`src/rtl/netdma_mem_arbiter.sv`:
```
// -----------------------------------------------------------------------------
// netdma_mem_arbiter
//
// Shares one Avalon-MM memory port between the netdma TX readmaster (reads
// only) and the RX writemaster (writes only). Arbitration is round-robin.
//
// A TX read holds the port only for its command cycle. An RX write holds it
// until the last beat of its burst is accepted. New read commands are
// throttled so that the number of read beats in flight never exceeds
// MAX_PENDING_READS.
//
// Ports
//   clk_i, rst_i              clock, synchronous active-high reset
//   tx_*                      TX readmaster slave side (address, read,
//                             burstcount, waitrequest, readdata, readdatavalid)
//   rx_*                      RX writemaster slave side (address, write,
//                             writedata, byteenable, burstcount, waitrequest)
//   mem_*                     master side toward the memory interconnect
//   pending_reads_o           read beats requested but not yet returned
//
// Parameters
//   ADDR_W, DATA_W, BURST_W   bus widths
//   MAX_PENDING_READS         read-beat budget; must be >= 2**(BURST_W-1) so
//                             that a maximum-length burst can always issue
//                             once the counter has drained
// -----------------------------------------------------------------------------
module netdma_mem_arbiter #(
  parameter int ADDR_W            = 32,
  parameter int DATA_W            = 64,
  parameter int BURST_W           = 8,
  parameter int MAX_PENDING_READS = 128,
  localparam int PEND_W           = $clog2(MAX_PENDING_READS + 1)
) (
  input  logic                  clk_i,
  input  logic                  rst_i,

  // TX readmaster
  input  logic [ADDR_W-1:0]     tx_address_i,
  input  logic                  tx_read_i,
  input  logic [BURST_W-1:0]    tx_burstcount_i,
  output logic                  tx_waitrequest_o,
  output logic [DATA_W-1:0]     tx_readdata_o,
  output logic                  tx_readdatavalid_o,

  // RX writemaster
  input  logic [ADDR_W-1:0]     rx_address_i,
  input  logic                  rx_write_i,
  input  logic [DATA_W-1:0]     rx_writedata_i,
  input  logic [DATA_W/8-1:0]   rx_byteenable_i,
  input  logic [BURST_W-1:0]    rx_burstcount_i,
  output logic                  rx_waitrequest_o,

  // Memory port
  output logic [ADDR_W-1:0]     mem_address_o,
  output logic [BURST_W-1:0]    mem_burstcount_o,
  output logic [DATA_W-1:0]     mem_writedata_o,
  output logic [DATA_W/8-1:0]   mem_byteenable_o,
  output logic                  mem_read_o,
  output logic                  mem_write_o,
  input  logic                  mem_waitrequest_i,
  input  logic [DATA_W-1:0]     mem_readdata_i,
  input  logic                  mem_readdatavalid_i,

  // Status
  output logic [PEND_W-1:0]     pending_reads_o
);

  // Wide enough to hold pending + a full burst without wrapping.
  localparam int SUM_W = ((PEND_W > BURST_W) ? PEND_W : BURST_W) + 1;

  typedef enum logic [1:0] {
    ST_IDLE        = 2'd0,
    ST_READ_CMD    = 2'd1,
    ST_WRITE_BURST = 2'd2
  } state_t;

  state_t               r_state;
  logic                 r_last_grant_tx;  // 1: TX had the last grant, 0: RX
  logic [PEND_W-1:0]    r_pending;
  logic [BURST_W-1:0]   r_beats_left;     // beats still owed after the current one

  logic [BURST_W-1:0]   w_tx_eff;
  logic [BURST_W-1:0]   w_rx_eff;
  logic                 w_tx_fit;
  logic                 w_tx_ok;
  logic                 w_in_read;
  logic                 w_in_write;
  logic                 w_read_accept;
  logic                 w_write_accept;
  logic                 w_first_beat;
  logic                 w_burst_done;
  logic [SUM_W-1:0]     w_pending_add;
  logic [SUM_W-1:0]     w_pending_next;

  // ---------------------------------------------------------------------------
  // Burst length normalisation: a burstcount of 0 means a single beat.
  // ---------------------------------------------------------------------------
  assign w_tx_eff = (tx_burstcount_i == '0) ? BURST_W'(1) : tx_burstcount_i;
  assign w_rx_eff = (rx_burstcount_i == '0) ? BURST_W'(1) : rx_burstcount_i;

  // A read may only be granted if its whole burst fits in the read budget.
  assign w_tx_fit = (SUM_W'(r_pending) + SUM_W'(w_tx_eff)) <= SUM_W'(MAX_PENDING_READS);
  assign w_tx_ok  = tx_read_i && w_tx_fit;

  assign w_in_read  = (r_state == ST_READ_CMD);
  assign w_in_write = (r_state == ST_WRITE_BURST);

  assign w_read_accept  = w_in_read  && tx_read_i  && !mem_waitrequest_i;
  assign w_write_accept = w_in_write && rx_write_i && !mem_waitrequest_i;

  // beats_left is 0 between bursts, so 0 inside WRITE_BURST marks the first
  // beat. A later beat is the last one when it is the only beat still owed.
  assign w_first_beat = (r_beats_left == '0);
  assign w_burst_done = w_write_accept &&
                        (w_first_beat ? (w_rx_eff == BURST_W'(1))
                                      : (r_beats_left == BURST_W'(1)));

  // ---------------------------------------------------------------------------
  // Outstanding read counter: add the accepted burst first, then retire one
  // beat per readdatavalid. Applying the add before the decrement lets a
  // return at pending == 0 coincide with an accept without being lost, while
  // a stray return at 0 with no accept saturates.
  // ---------------------------------------------------------------------------
  always_comb begin
    w_pending_add  = SUM_W'(r_pending);
    if (w_read_accept) begin
      w_pending_add = SUM_W'(r_pending) + SUM_W'(w_tx_eff);
    end
    w_pending_next = w_pending_add;
    if (mem_readdatavalid_i && (w_pending_add != '0)) begin
      w_pending_next = w_pending_add - SUM_W'(1);
    end
  end

  // ---------------------------------------------------------------------------
  // Grant FSM and its bookkeeping registers.
  // ---------------------------------------------------------------------------
  always_ff @(posedge clk_i) begin
    if (rst_i) begin
      r_state         <= ST_IDLE;
      r_last_grant_tx <= 1'b0;
      r_pending       <= '0;
      r_beats_left    <= '0;
    end else begin
      r_pending <= PEND_W'(w_pending_next);

      case (r_state)
        ST_IDLE: begin
          if (w_tx_ok && rx_write_i) begin
            // Tie: hand the port to whoever did not have it last.
            r_state <= r_last_grant_tx ? ST_WRITE_BURST : ST_READ_CMD;
          end else if (w_tx_ok) begin
            r_state <= ST_READ_CMD;
          end else if (rx_write_i) begin
            // Also reached when TX is requesting but over budget.
            r_state <= ST_WRITE_BURST;
          end
        end

        ST_READ_CMD: begin
          if (w_read_accept) begin
            r_last_grant_tx <= 1'b1;
            r_state         <= ST_IDLE;
          end else if (!tx_read_i) begin
            // Requester withdrew before the memory took the command.
            r_state <= ST_IDLE;
          end
        end

        ST_WRITE_BURST: begin
          // Write gaps (rx_write_i low) simply hold the grant.
          if (w_write_accept) begin
            if (w_burst_done) begin
              r_beats_left    <= '0;
              r_last_grant_tx <= 1'b0;
              r_state         <= ST_IDLE;
            end else if (w_first_beat) begin
              r_beats_left <= w_rx_eff - BURST_W'(1);
            end else begin
              r_beats_left <= r_beats_left - BURST_W'(1);
            end
          end
        end

        default: begin
          r_state <= ST_IDLE;
        end
      endcase
    end
  end

  // ---------------------------------------------------------------------------
  // Command path: a plain mux on the registered state. Outside WRITE_BURST the
  // command fields follow TX so a read is presented without extra delay.
  // ---------------------------------------------------------------------------
  assign mem_address_o    = w_in_write ? rx_address_i    : tx_address_i;
  assign mem_burstcount_o = w_in_write ? rx_burstcount_i : tx_burstcount_i;
  assign mem_writedata_o  = rx_writedata_i;   // only meaningful with mem_write_o
  assign mem_read_o       = w_in_read  && tx_read_i;
  assign mem_write_o      = w_in_write && rx_write_i;

  // Reads use all byte lanes; writes pass the RX byte enables through.
  generate
    for (genvar gi = 0; gi < DATA_W / 8; gi++) begin : g_be_lane
      assign mem_byteenable_o[gi] = w_in_write ? rx_byteenable_i[gi] : 1'b1;
    end
  endgenerate

  // Only the granted requester sees the memory's stall; the other is held.
  assign tx_waitrequest_o = w_in_read  ? mem_waitrequest_i : 1'b1;
  assign rx_waitrequest_o = w_in_write ? mem_waitrequest_i : 1'b1;

  // Read return path is independent of the grant.
  assign tx_readdata_o      = mem_readdata_i;
  assign tx_readdatavalid_o = mem_readdatavalid_i;

  assign pending_reads_o = r_pending;

endmodule

```
`config.mk`:
```
export PLATFORM = asap7
export DESIGN_NAME = netdma_mem_arbiter
export DESIGN_NICKNAME = d
export VERILOG_FILES = /design/src/rtl/netdma_mem_arbiter.sv
export SDC_FILE = /design/constraint.sdc
export NUM_CORES = 1
export LEC_CHECK = 0
export ABC_AREA = 1
export BUFFER_PORTS_ARGS = -buffer_cell BUFx2_ASAP7_75t_R
export CAP_MARGIN = 10
export CORE_ASPECT_RATIO = 2
export CORE_UTILIZATION = 30
export CORNER = WC
export CTS_BUF_LIST = BUFx8_ASAP7_75t_R
export CTS_CLUSTER_SIZE = 40
export DETAILED_ROUTE_END_ITERATION = 12
export GPL_ROUTABILITY_DRIVEN = 0
export GPL_TIMING_DRIVEN = 0
export PLACE_DENSITY_LB_ADDON = 0.05
export SKIP_LAST_GASP = 1
export SYNTH_ARGS = -nofsm -noshare
export SYNTH_HDL_FRONTEND = slang
export SYNTH_SLANG_ARGS = --single-unit
```
`constraint.sdc`:
```
# times in ps, capacitances in fF
create_clock -name clk_i -period 720 [get_ports clk_i]
set_clock_uncertainty 15 [all_clocks]
set_input_delay 36 -clock clk_i [delete_from_list [all_inputs] [get_ports clk_i]]
set_output_delay 36 -clock clk_i [all_outputs]
set_load 1 [all_outputs]
```
; ---- Yosys cells after proc, flatten, opt, wreduce, memory -nomap -nowiden
; Cells that the tools add are included.
[word_totals]
in_bits = 222
memories = 0
latch_bits = 0
register_bits = 19
ramBits = 0
word_cells = 68
output_inout_bits = 189
romBits = 0
[op_classes]
add_sub_neg = 4
n_div = 0
eq_ne = 9
n_reduce_logical = 18
bitwise_logic = 0
n_lt_le_gt_ge = 1
n_shift = 0
muxes = 32
n_mul = 0
[ops]
columns = operator, n
row1 = $mux 8, 6
row2 = $mux 32, 1
row3 = $logic_not 8->1, 3
row4 = $sub 8x1->8 const B, 3
row5 = $eq 8x1->1 const B, 2
row6 = $mux 2, 8
row7 = $mux 1, 14
row8 = $add 8x8->9, 1
row9 = $le 9x8->1 const B, 1
row10 = $mux 9, 1
row11 = $reduce_bool 9->1, 1
row12 = $logic_and 1x1->1, 8
row13 = $reduce_and 4->1, 2
row14 = $ne 2x1->1 const B, 3
row15 = $pmux 2 s3, 1
row16 = $ne 4x4->1 const B, 1
row17 = $ne 3x2->1 const B, 1
row18 = $eq 2x1->1 const B, 1
row19 = $eq 2x2->1 const B, 1
row20 = $logic_not 2->1, 1
row21 = $pmux 1 s2, 1
row22 = $reduce_and 2->1, 1
row23 = $reduce_bool 2->1, 1
row24 = $logic_not 1->1, 1

; ---- Logic depth before layout (Yosys ltp)
; Gate-level depths: netlist (run 1).
[depth]
word_depth = 8
mapped_depth = 19
mapped_depth_nobuf = 19

; ---- Worst setup path before layout (run 1)
; OpenSTA, ideal clock, no wires.
[synth_path]
kind = register to register
from = register r_pending[0] (netlist: pending_reads_o[0])
to = register r_pending[6] (netlist: pending_reads_o[6])
n_path_buf = 0
period_less_slack_ps = 616.7
required_time_ps = 675.0
stages_incl_launch_ff = 16
setup_slack_ps = 103.3
arrival_ps = 571.6
setup_ps = 30.0
cell_sequence = DFFHQNx1 > INVx1 > OAI21x1 > INVx1 > FAx1 > INVx1 > AO21x1 > XOR2x2 > INVx1 > AOI21x1 > INVx1 > OAI21x1 > NOR3x1 > AOI21x1 > AOI21x1 > NOR2x2
[synth_between]
elab_chain_cells = 5
elab_cells_between_ends = 6
cone_classes = add/sub (2) / mux (2) / reduce/logical (2)
[synth_rtl]
columns = element, line
row1 = from (decl), 79  ; logic [PEND_W-1:0] r_pending;
row2 = from (signal assigned), 145  ; r_pending <= PEND_W'(w_pending_next);
row3 = $add 8x8->9, 127  ; w_pending_add = SUM_W'(r_pending) + SUM_W'(w_tx_eff);
row4 = $mux 9 (*), 126  ; if (w_read_accept) begin
row5 = "parallel branches: the longest is 2 deep, another holds $sub 8x1->8", n/a
row6 = $mux 8 (*), 130  ; if (mem_readdatavalid_i && (w_pending_add != '0)) begin
; Every way passes the cells marked *.
; A chain may end at the register's enable or synchronous reset.

; ---- Worst setup path in the final report (run 1)
[layout_path]
from = register r_pending[0] (netlist: pending_reads_o[0])
to = register r_pending[5] (netlist: pending_reads_o[5])
; Same word-level chain as after synthesis.

==> impl_metrics.csv, run 1 <==
group,metric,value,unit
clock_tree,ctsResizeCount,0,
global_routing,grt_pass1_wl,2746,µm
status,outcome,"completed",
die,die_x,11.36,µm
drt,m3_length,718,µm
global_routing,grt_overflow,0,
global_routing,grt_max_degree,12,
final_layout,stdcell_area,77.62,µm²
timing,hold_viol_final,0,
clock_tree,post-cts-setup-buffers,0,
power,peakVddDrop,1.073,mV
critical_path,crit_chain,"INVx1 -> OAI21x1 -> INVx1 -> FAx1 -> INVx1 -> NAND3x1 -> NAND2x2 -> NAND2x2 -> AND2x4 -> AOI21x1 -> AOI21x1 -> NAND3x2 -> OAI21x1 -> OAI21x1 -> NOR2x2",
timing,finalCritPeriodShare,91.21,%
critical_path,critPathLaunchType,"flop",
logic_synthesis,syn_inst,548,
final_layout,syn_to_final_growth,47.76,%
logic_synthesis,ys_warn_count,1,
critical_path,critPathKind,"reg -> reg",
critical_path,critPathArrivalTime,689,ps
drt,wirelength_m2,611,µm
logic_synthesis,synth_top_cell_area_share,19.98,%
power,p_clk_share,6.3,%
logic_synthesis,synthDistinctLibCells,37,
placement,placed_area,77.04,µm²
drt,ant_nets,0,
clock_tree,cts-hold-fix-buffers,0,
logic_synthesis,yosysMostFrequentCell,"BUFx2",
logic_synthesis,ys_top_cells_by_count,"144 x BUFx2, 64 x INVx1, 49 x AND3x1",
drt,vias_per_cell,5.725,
power,p_per_area,4132,mW/mm²
critical_path,crit_slowest_cell,"DFFHQNx1",
power,p_switching,0.1532,mW
clock_tree,clock_latency,64,ps
clock_tree,cts-htree-levels,1,
drt,firstDrtPassIters,3,
logic_synthesis,syn_nets,771,
critical_path,required,752,ps
power,p_int,0.1666,mW
power,p_seq_share,13.6,%
clock_tree,cts_root_buf,"BUFx8",
final_layout,antenna_cells,0,
placement,dp_hpwl,1721,µm
die,rows,69,
timing,setup_violations,0,
final_layout,drive_above_1_share,59.78,%
critical_path,path_max_fanout,4,
drt,wl,1882,µm
logic_synthesis,ys_ff_latch,19,
die,dieArea,235.2,µm²
logic_synthesis,ys_seq_area_share,10.55,%
final_layout,finalNonFillerCells,971,
die,start_util,30.36,%
power,leakage,915.3,nW
drt,vias,5559,
logic_synthesis,syn_avg_cell_area,0.09586,µm²
critical_path,cp-end-kind,"flop",
timing,rsz0062_at_grt,"no",
placement,port-buffer-count,281,
logic_synthesis,ys.flop_type,"DFFHQNx1",
placement,dp_slack,31.12,ps
drt,wl_m4,334,µm
die,core_area,173.0,µm²
timing,fin_setup_tns,0,ps
global_routing,grtUsageTotal,9.216,%
die,die_h,20.71,µm
clock_tree,clkSinkCount,19,
die,io_pins,411,
clock_tree,clock_path_buffers,2,
drt,drtIter0Drc,116,
worst_hold_path,min_path_type,"in -> reg",
power,comb_power_share,80.1,%
global_routing,grt_pass1_vias,5607,
timing,worst_pin_slew,115.6,ps
clock_tree,cts_buffers,3,
drt,wl_per_cell,1.938,µm
timing,slew_viol_final,0,
critical_path,max_stage_delay,98,ps
placement,placed_cells,967,
clock_tree,clk_pin_slew_worst_paths,24,ps
logic_synthesis,async_flop_share,0,%
power,switching_share,47.77,%
clock_tree,tritoncts,"done",
logic_synthesis,synth_area_leaders,"BUFx2 20%, DFFHQNx1 11%, AND3x1 8.2%, AO21x1 7.8%, AOI21x1 7.3%",
timing,clock.fmax,1523,MHz
timing,finalWorstSetupSlack,63.27,ps
logic_synthesis,yosysTopAreaCell,"BUFx2",
final_layout,final_nets,1057,
timing,max_slew_margin,63.88,%
drt,drc,0,
timing,period_needed,656.7,ps
logic_synthesis,syn_area,52.53,µm²
job,drv_cap,0,
stage by stage:
| step | util (%) | power, mW | hold WS, ps |
|---|---|---|---|
| 2_1_floorplan | - | 0.2387 | 34.58 |
| 3_3_place_gp | 44.52 | 0.3036 | 76.85 |
| 3_5_place_dp | 44.52 | 0.3040 | 77.22 |
| 4_1_cts | 44.86 | 0.3244 | 5.339 |
| 5_1_grt | 44.86 | 0.3380 | 6.948 |
| 6_report | 44.86 | 0.3208 | 4.784 |
layer usage:
metal	global-route usage, %	up-vias
M1	-	2207
M2	19.24	2597
M3	15.13	509
M4	5.852	240
M5	5.991	4
M6	0	2
M7	0	-
registers in the layout (all words and copies together), names as in the netlist:
signal and cells:
pending_reads_o 8, r_beats_left 8, r_last_grant_tx 1, r_state 2
critical path, delay by kind of cell (launching register included):
| kind | cells | cell delay [ps] |
|---|---|---|
| simple gates | 6 | 184 |
| compound gates | 5 | 184 |
| buf+inv | 3 | 106 |
| fa+ha+maj | 1 | 49 |
| flops | 1 | 98 |
power groups by stage:
stage	Sequential, mW	Clock, mW	Combinational [mW]
after floorplan	0.0431	0	0.196
after global placement	0.0447	0	0.259
after detailed placement	0.0447	0	0.259
after CTS	0.0437	0.0208	0.260
after global routing	0.0443	0.0218	0.272
final	0.0435	0.0203	0.257
cell usage in the layout (no fill, tap or decap):
cell type / count
BUFx2: 425
INVx1: 64
AND3x1: 49
AO21x1: 47
NOR2x1: 34
AOI21x1: 33
NAND2x1: 32
OAI21x1: 26
AND2x2: 19
DFFHQNx1: 19
OR3x1: 10
NOR2x2: 9
XOR2x2: 9
NAND2x2: 7
OA21x2: 7
NAND3x1: 7
INVx2: 6
NOR3x1: 4
OA211x2: 4
BUFx8: 3
AOI221x1: 2
INVx5: 1
BUFx3: 1
BUFx6f: 1
AO22x1: 1
XOR2x1: 1
BUFx12f: 1
MAJx2: 1
XNOR2x2: 1
AO31x2: 1
AND2x4: 1
NAND3x2: 1
OR4x1: 1
AND4x1: 1
AND5x1: 1
AO32x1: 1
AOI211x1: 1
FAx1: 1
final cells by class:
cell class              count  area, µm²
flip-flops and latches     19      5.540
clock inverters             1    0.05832
fillers                  1001      95.41
well taps                 138      4.024
multi-input cells         312      32.81
repair buffers            281      20.48
plain buffers             147      10.99
clock buffers               3     0.5249
inverters                  70      3.193
cell families after synthesis:
family                   Yosys count  share of synthesized area (%)
adder cells (fa/ha/maj)            2                         0.6384
AND/OR/NAND/NOR                  176                          33.22
AO/OA/AOI/OAI                    123                          25.20
buffers and inverters            217                          27.01
XOR/XNOR                          11                          3.386
flip-flops                        19                          10.55
path summary, 6_finish.rpt:
check	startpoint	slack (ps)	cells after the start	end
worst min register to register	r_beats_left[4]$_SDFFE_PP0P_	99	1	r_beats_left[4]$_SDFFE_PP0P_
worst min-delay path	rx_burstcount_i[6]	5	3	r_beats_left[6]$_SDFFE_PP0P_
worst max-delay path	pending_reads_o[0]$_SDFF_PP0_	63	15	pending_reads_o[5]$_SDFF_PP0_
worst max register to register	pending_reads_o[0]$_SDFF_PP0_	63	15	pending_reads_o[5]$_SDFF_PP0_
Power figures use the tool's default switching activity.
==> run 2: changes to the inputs <==
- CORE_UTILIZATION: 30 -> 36
- clock period: 720 -> 565 ps (I/O delays scaled with it)
==> impl_metrics.csv, run 2 (synthesis results as in run 1) <==
group,metric,value,unit
final_layout,finalNonFillerCells,983,
clock_tree,clkSinkCount,19,
final_layout,mostFrequentLayoutCells,"445 x BUFx2, 61 x INVx1, 49 x AND3x1, 47 x AO21x1, 34 x NOR2x1",
die,io_pins,411,
timing,clock.fmax,1743,MHz
die,die_h,19.08,µm
drt,drc,0,
global_routing,grt_overflow,0,
die,rows,62,
critical_path,reg2regPathDepth,12,
timing,fin_setup_tns,-42.52,ps
clock_tree,clk_pin_slew_worst_paths,24,ps
global_routing,grt_pass1_wl,2963,µm
power,p_switching,0.2065,mW
timing,setup_violations,7,
die,dieArea,201.1,µm²
placement,placed_cells,953,
power,leakage,953.0,nW
critical_path,critPathArrivalTime,604,ps
final_layout,antenna_cells,0,
power,p_clk_share,5.9,%
timing,worst_pin_slew,109.6,ps
critical_path,r2r-end,"pending_reads_o[6]$_SDFF_PP0_",
timing,period_needed,573.7,ps
power,comb_power_share,81.6,%
job,drv_cap,0,
drt,ant_nets,0,
clock_tree,clock_latency,65,ps
global_routing,grtUsageTotal,11.56,%
clock_tree,cts-htree-levels,1,
die,die_x,10.54,µm
critical_path,cp-end-kind,"flop",
timing,finalCritPeriodShare,101.5,%
final_layout,final_nets,1083,
placement,port-buffer-count,281,
critical_path,required,596,ps
critical_path,path_max_fanout,4,
drt,wl_per_cell,2.018,µm
power,p_seq_share,12.4,%
power,p_total,0.4394,mW
power,p_int,0.2319,mW
drt,wl,1984,µm
worst_hold_path,worstHoldPathCells,2,
drt,drtIter0Drc,68,
clock_tree,tritoncts,"done",
drt,firstDrtPassIters,3,
final_layout,stdcell_area,79.40,µm²
final_layout,syn_to_final_growth,51.15,%
critical_path,critPathLaunchType,"flop",
timing,rsz0062_at_grt,"yes",
global_routing,grt_max_degree,11,
placement,placed_area,76.66,µm²
drt,vias,5689,
timing,slew_viol_final,0,
power,switching_share,47.00,%
drt,vias_per_cell,5.787,
global_routing,grt_pass1_vias,5931,
die,core_area,141.9,µm²
clock_tree,cts_root_buf,"BUFx8",
final_layout,drive_above_1_share,61.58,%
timing,worst_hold_slack,-1.472,ps
final_layout,final_common_cell,"BUFx2",
timing,max_slew_margin,65.74,%
final_layout,n_fill_cell,904,
worst_hold_path,min_to,"pending_reads_o[0]$_SDFF_PP0_",
clock_tree,clock_path_buffers,2,
status,violations,"hold timing, setup timing",
worst_hold_path,hp-start,"rst_i",
critical_path,r2r_slack,-9,ps
die,start_util,37.01,%
power,p_per_area,5534,mW/mm²
critical_path,worstReg2RegStart,"pending_reads_o[1]$_SDFF_PP0_",
status,outcome,"finished, violations left",
timing,hold_viol_final,2,
worst_hold_path,min_path_type,"in -> reg",
critical_path,critPathKind,"reg -> reg",
power,peakVddDrop,1.671,mV
timing,finalWorstSetupSlack,-8.675,ps
clock_tree,cts_buffers,3,
placement,dp_hpwl,1818,µm
run 2: cell count changes in the layout (fill, tap and decap cells not counted):
cell	delta
BUFx2	+20
BUFx3	+6
INVx1	-3
INVx2	+2
DFFHQNx1	-1
DFFHQNx2	+1
INVx3	+1
NAND3x1	-1
NAND3x2	+1
run 2: per-stage QoR:
stage / hold WS [ps] / setup WS (ps) / utilization (%)
6_report: -1.472 / -8.675 / 55.95
2_1_floorplan: 26.83 / -40.12 / -
3_3_place_gp: 69.64 / -120.7 / 54.02
5_1_grt: 4.262 / -37.55 / 55.95
3_5_place_dp: 70.40 / -125.3 / 54.02
4_1_cts: 1.053 / -19.58 / 55.46
run 2: worst max-delay path by stage:
stage / to / slack (ps) / cells past startpoint / startpoint
6_report: pending_reads_o[6]$_SDFF_PP0_ / -9 / 12 / pending_reads_o[1]$_SDFF_PP0_
4_1_cts: pending_reads_o[6]$_SDFF_PP0_ / -20 / 14 / pending_reads_o[0]$_SDFF_PP0_
3_5_place_dp: pending_reads_o[6]$_SDFF_PP0_ / -125 / 18 / tx_burstcount_i[1]
2_1_floorplan: pending_reads_o[6]$_SDFF_PP0_ / -40 / 15 / pending_reads_o[0]$_SDFF_PP0_
5_1_grt: pending_reads_o[4]$_SDFF_PP0_ / -38 / 14 / pending_reads_o[0]$_SDFF_PP0_
3_3_place_gp: pending_reads_o[6]$_SDFF_PP0_ / -121 / 18 / tx_burstcount_i[2]
run 2: repair_timing:
item / CTS / global route
endpoints found under the setup margin: 10 / 9
endpoints found under the hold margin: 2 / 0
hold buffers: 2 / 0
setup buffers: 17 / 7
resized for setup: 2 / 4
pin swaps: 10 / 15
run 2: layout make-up:
class                   instances  area (µm²)  share of cell area [%]
clock buffers                   3      0.5249                  0.6610
plain buffers                 147       10.99                   13.84
well taps                     124       3.616                   4.554
multi-input cells             312       32.94                   41.48
flip-flops and latches         19       5.555                   6.996
repair buffers                307       22.47                   28.30
clock inverters                 1     0.04374                 0.05509
inverters                      70       3.266                   4.113
run 2: worst max-delay path: stages, from the launching register on:
cell,delay (ps)
DFFHQNx1,85
INVx1,50
FAx1,83
BUFx3,39
OA21x2,36
OAI21x1,21
NOR2x1,26
OAI21x1,43
INVx2,32
NAND3x2,25
OAI21x1,46
OAI21x1,34
NOR2x2,18
run 2: per-layer routing:
layer	routed length, µm	global-route usage, %	share of wire, %	vias to the layer above
M6	0	0	0	0
M7	0	0	0	-
M5	194	6.025	9.8	0
M3	957	25.10	48	546
M2	504	17.73	25	2677
M1	-	-	-	2257
M4	327	7.431	16	209
run 2: power by group through the flow:
stage	combinational, mW	sequential, mW	clock [mW]
2_1_floorplan	0.249	0.0551	0
3_3_place_gp	0.330	0.0562	0
3_5_place_dp	0.333	0.0564	0
4_1_cts	0.352	0.0546	0.0263
5_1_grt	0.377	0.0552	0.0277
6_report	0.359	0.0547	0.0260
==> run 3: changes to the inputs <==
- SETUP_SLACK_MARGIN: unset -> 5.0
==> impl_metrics.csv, run 3 (synthesis results as in run 1) <==
group,metric,value,unit
die,dieArea,201.1,µm²
critical_path,crit_family,"compound AO/OA/AOI/OAI gates",
placement,port-buffer-count,281,
timing,fin_setup_tns,-42.52,ps
timing,hold_viol_final,2,
final_layout,finalNonFillerCells,983,
die,die_h,19.08,µm
power,p_clk_share,5.9,%
timing,clock.fmax,1743,MHz
power,p_per_area,5534,mW/mm²
critical_path,cp.depth,12,
power,peakVddDrop,1.671,mV
power,switching_share,47.00,%
timing,finalWorstSetupSlack,-8.675,ps
clock_tree,cts_root_buf,"BUFx8",
final_layout,final_nets,1083,
global_routing,grt_pass1_vias,5931,
die,start_util,37.01,%
global_routing,grt_overflow,0,
critical_path,r2r_slack,-9,ps
timing,worst_pin_slew,109.6,ps
critical_path,crit_chain,"INVx1 -> FAx1 -> BUFx3 -> OA21x2 -> OAI21x1 -> NOR2x1 -> OAI21x1 -> INVx2 -> NAND3x2 -> OAI21x1 -> OAI21x1 -> NOR2x2",
die,die_x,10.54,µm
clock_tree,clock_latency,65,ps
critical_path,cp-end-kind,"flop",
drt,wl,1984,µm
drt,vias_per_cell,5.787,
worst_hold_path,min_path_type,"in -> reg",
placement,dp_hpwl,1818,µm
job,drv_cap,0,
critical_path,reg2regPathDepth,12,
critical_path,critPathArrivalTime,604,ps
status,violations,"hold timing, setup timing",
timing,max_slew_margin,65.74,%
worst_hold_path,worstHoldPathCells,2,
clock_tree,tritoncts,"done",
clock_tree,clkSinkCount,19,
placement,placed_cells,953,
clock_tree,cts-htree-levels,1,
clock_tree,clk_pin_slew_worst_paths,24,ps
final_layout,syn_to_final_growth,51.15,%
drt,drc,0,
power,leakage,953.0,nW
global_routing,grt_pass1_wl,2963,µm
timing,period_needed,573.7,ps
die,core_area,141.9,µm²
critical_path,critPathBufInv,3,
drt,firstDrtPassIters,3,
power,comb_power_share,81.6,%
critical_path,cpMostUsedCell,"OAI21x1",
critical_path,max_stage_delay,85,ps
critical_path,critPathKind,"reg -> reg",
critical_path,required,596,ps
global_routing,grt_max_degree,11,
critical_path,path_max_fanout,4,
drt,drtIter0Drc,68,
critical_path,crit_slowest_cell,"DFFHQNx1",
placement,dp_slack,-125.3,ps
timing,rsz0062_at_grt,"yes",
timing,finalCritPeriodShare,101.5,%
clock_tree,clock_path_buffers,2,
final_layout,drive_above_1_share,61.58,%
power,p_switching,0.2065,mW
clock_tree,cts_buffers,3,
drt,wl_per_cell,2.018,µm
global_routing,grtUsageTotal,11.56,%
status,outcome,"finished, violations left",
final_layout,final_common_cell,"BUFx2",
critical_path,critPathLaunchType,"flop",
drt,vias,5689,
power,p_int,0.2319,mW
power,p_seq_share,12.4,%
final_layout,mostFrequentLayoutCells,"445 x BUFx2, 61 x INVx1, 49 x AND3x1, 47 x AO21x1, 34 x NOR2x1",
final_layout,antenna_cells,0,
timing,setup_violations,7,
die,rows,62,
timing,slew_viol_final,0,
final_layout,final_util,55.95,%
die,io_pins,411,
drt,ant_nets,0,
timing,worst_hold_slack,-1.472,ps
## run 3: cell counts in the layout (fill, tap and decap cells not counted)
No cell type changed its count.
## run 3: timing repair
| action | CTS | global route |
|---|---|---|
| pin swaps | 10 | 15 |
| endpoints found under the hold margin | 2 | 0 |
| hold buffers | 2 | 0 |
| endpoints found under the setup margin | 10 | 9 |
| gates resized for setup | 2 | 4 |
| setup buffers | 17 | 7 |
## run 3: routing by layer
metal	GRT usage [%]	wire, µm
M7	0	0
M6	0	0
M5	6.025	194
M4	7.431	327
M3	25.10	957
M2	17.73	504
## run 3: stage by stage
| step | power [mW] | cell area, µm² |
|---|---|---|
| 3_3_place_gp | 0.3862 | 76.66 |
| 4_1_cts | 0.4333 | 78.70 |
| 3_5_place_dp | 0.3891 | 76.66 |
| 5_1_grt | 0.4598 | 79.40 |
| 2_1_floorplan | 0.3046 | 52.56 |
| 6_report | 0.4394 | 79.40 |
## run 3: layout make-up
class / count / area, µm²
fillers: 904 / 62.52
multi-input cells: 312 / 32.94
repair buffers: 307 / 22.47
plain buffers: 147 / 10.99
flip-flops and latches: 19 / 5.555
well taps: 124 / 3.616
inverters: 70 / 3.266
clock buffers: 3 / 0.5249
clock inverters: 1 / 0.04374
## run 3: worst paths after layout
kind / from / endpoint
max: pending_reads_o[1]$_SDFF_PP0_ / pending_reads_o[6]$_SDFF_PP0_
min: rst_i / pending_reads_o[0]$_SDFF_PP0_
max reg2reg: pending_reads_o[1]$_SDFF_PP0_ / pending_reads_o[6]$_SDFF_PP0_
min reg2reg: r_beats_left[1]$_SDFFE_PP0P_ / r_beats_left[1]$_SDFFE_PP0P_
## run 3: power groups by stage
stage | Combinational [mW] | Sequential (mW) | Clock [mW]
floorplan | 0.249 | 0.0551 | 0
global placement | 0.330 | 0.0562 | 0
detailed placement | 0.333 | 0.0564 | 0
CTS | 0.352 | 0.0546 | 0.0263
global route | 0.377 | 0.0552 | 0.0277
finish | 0.359 | 0.0547 | 0.0260
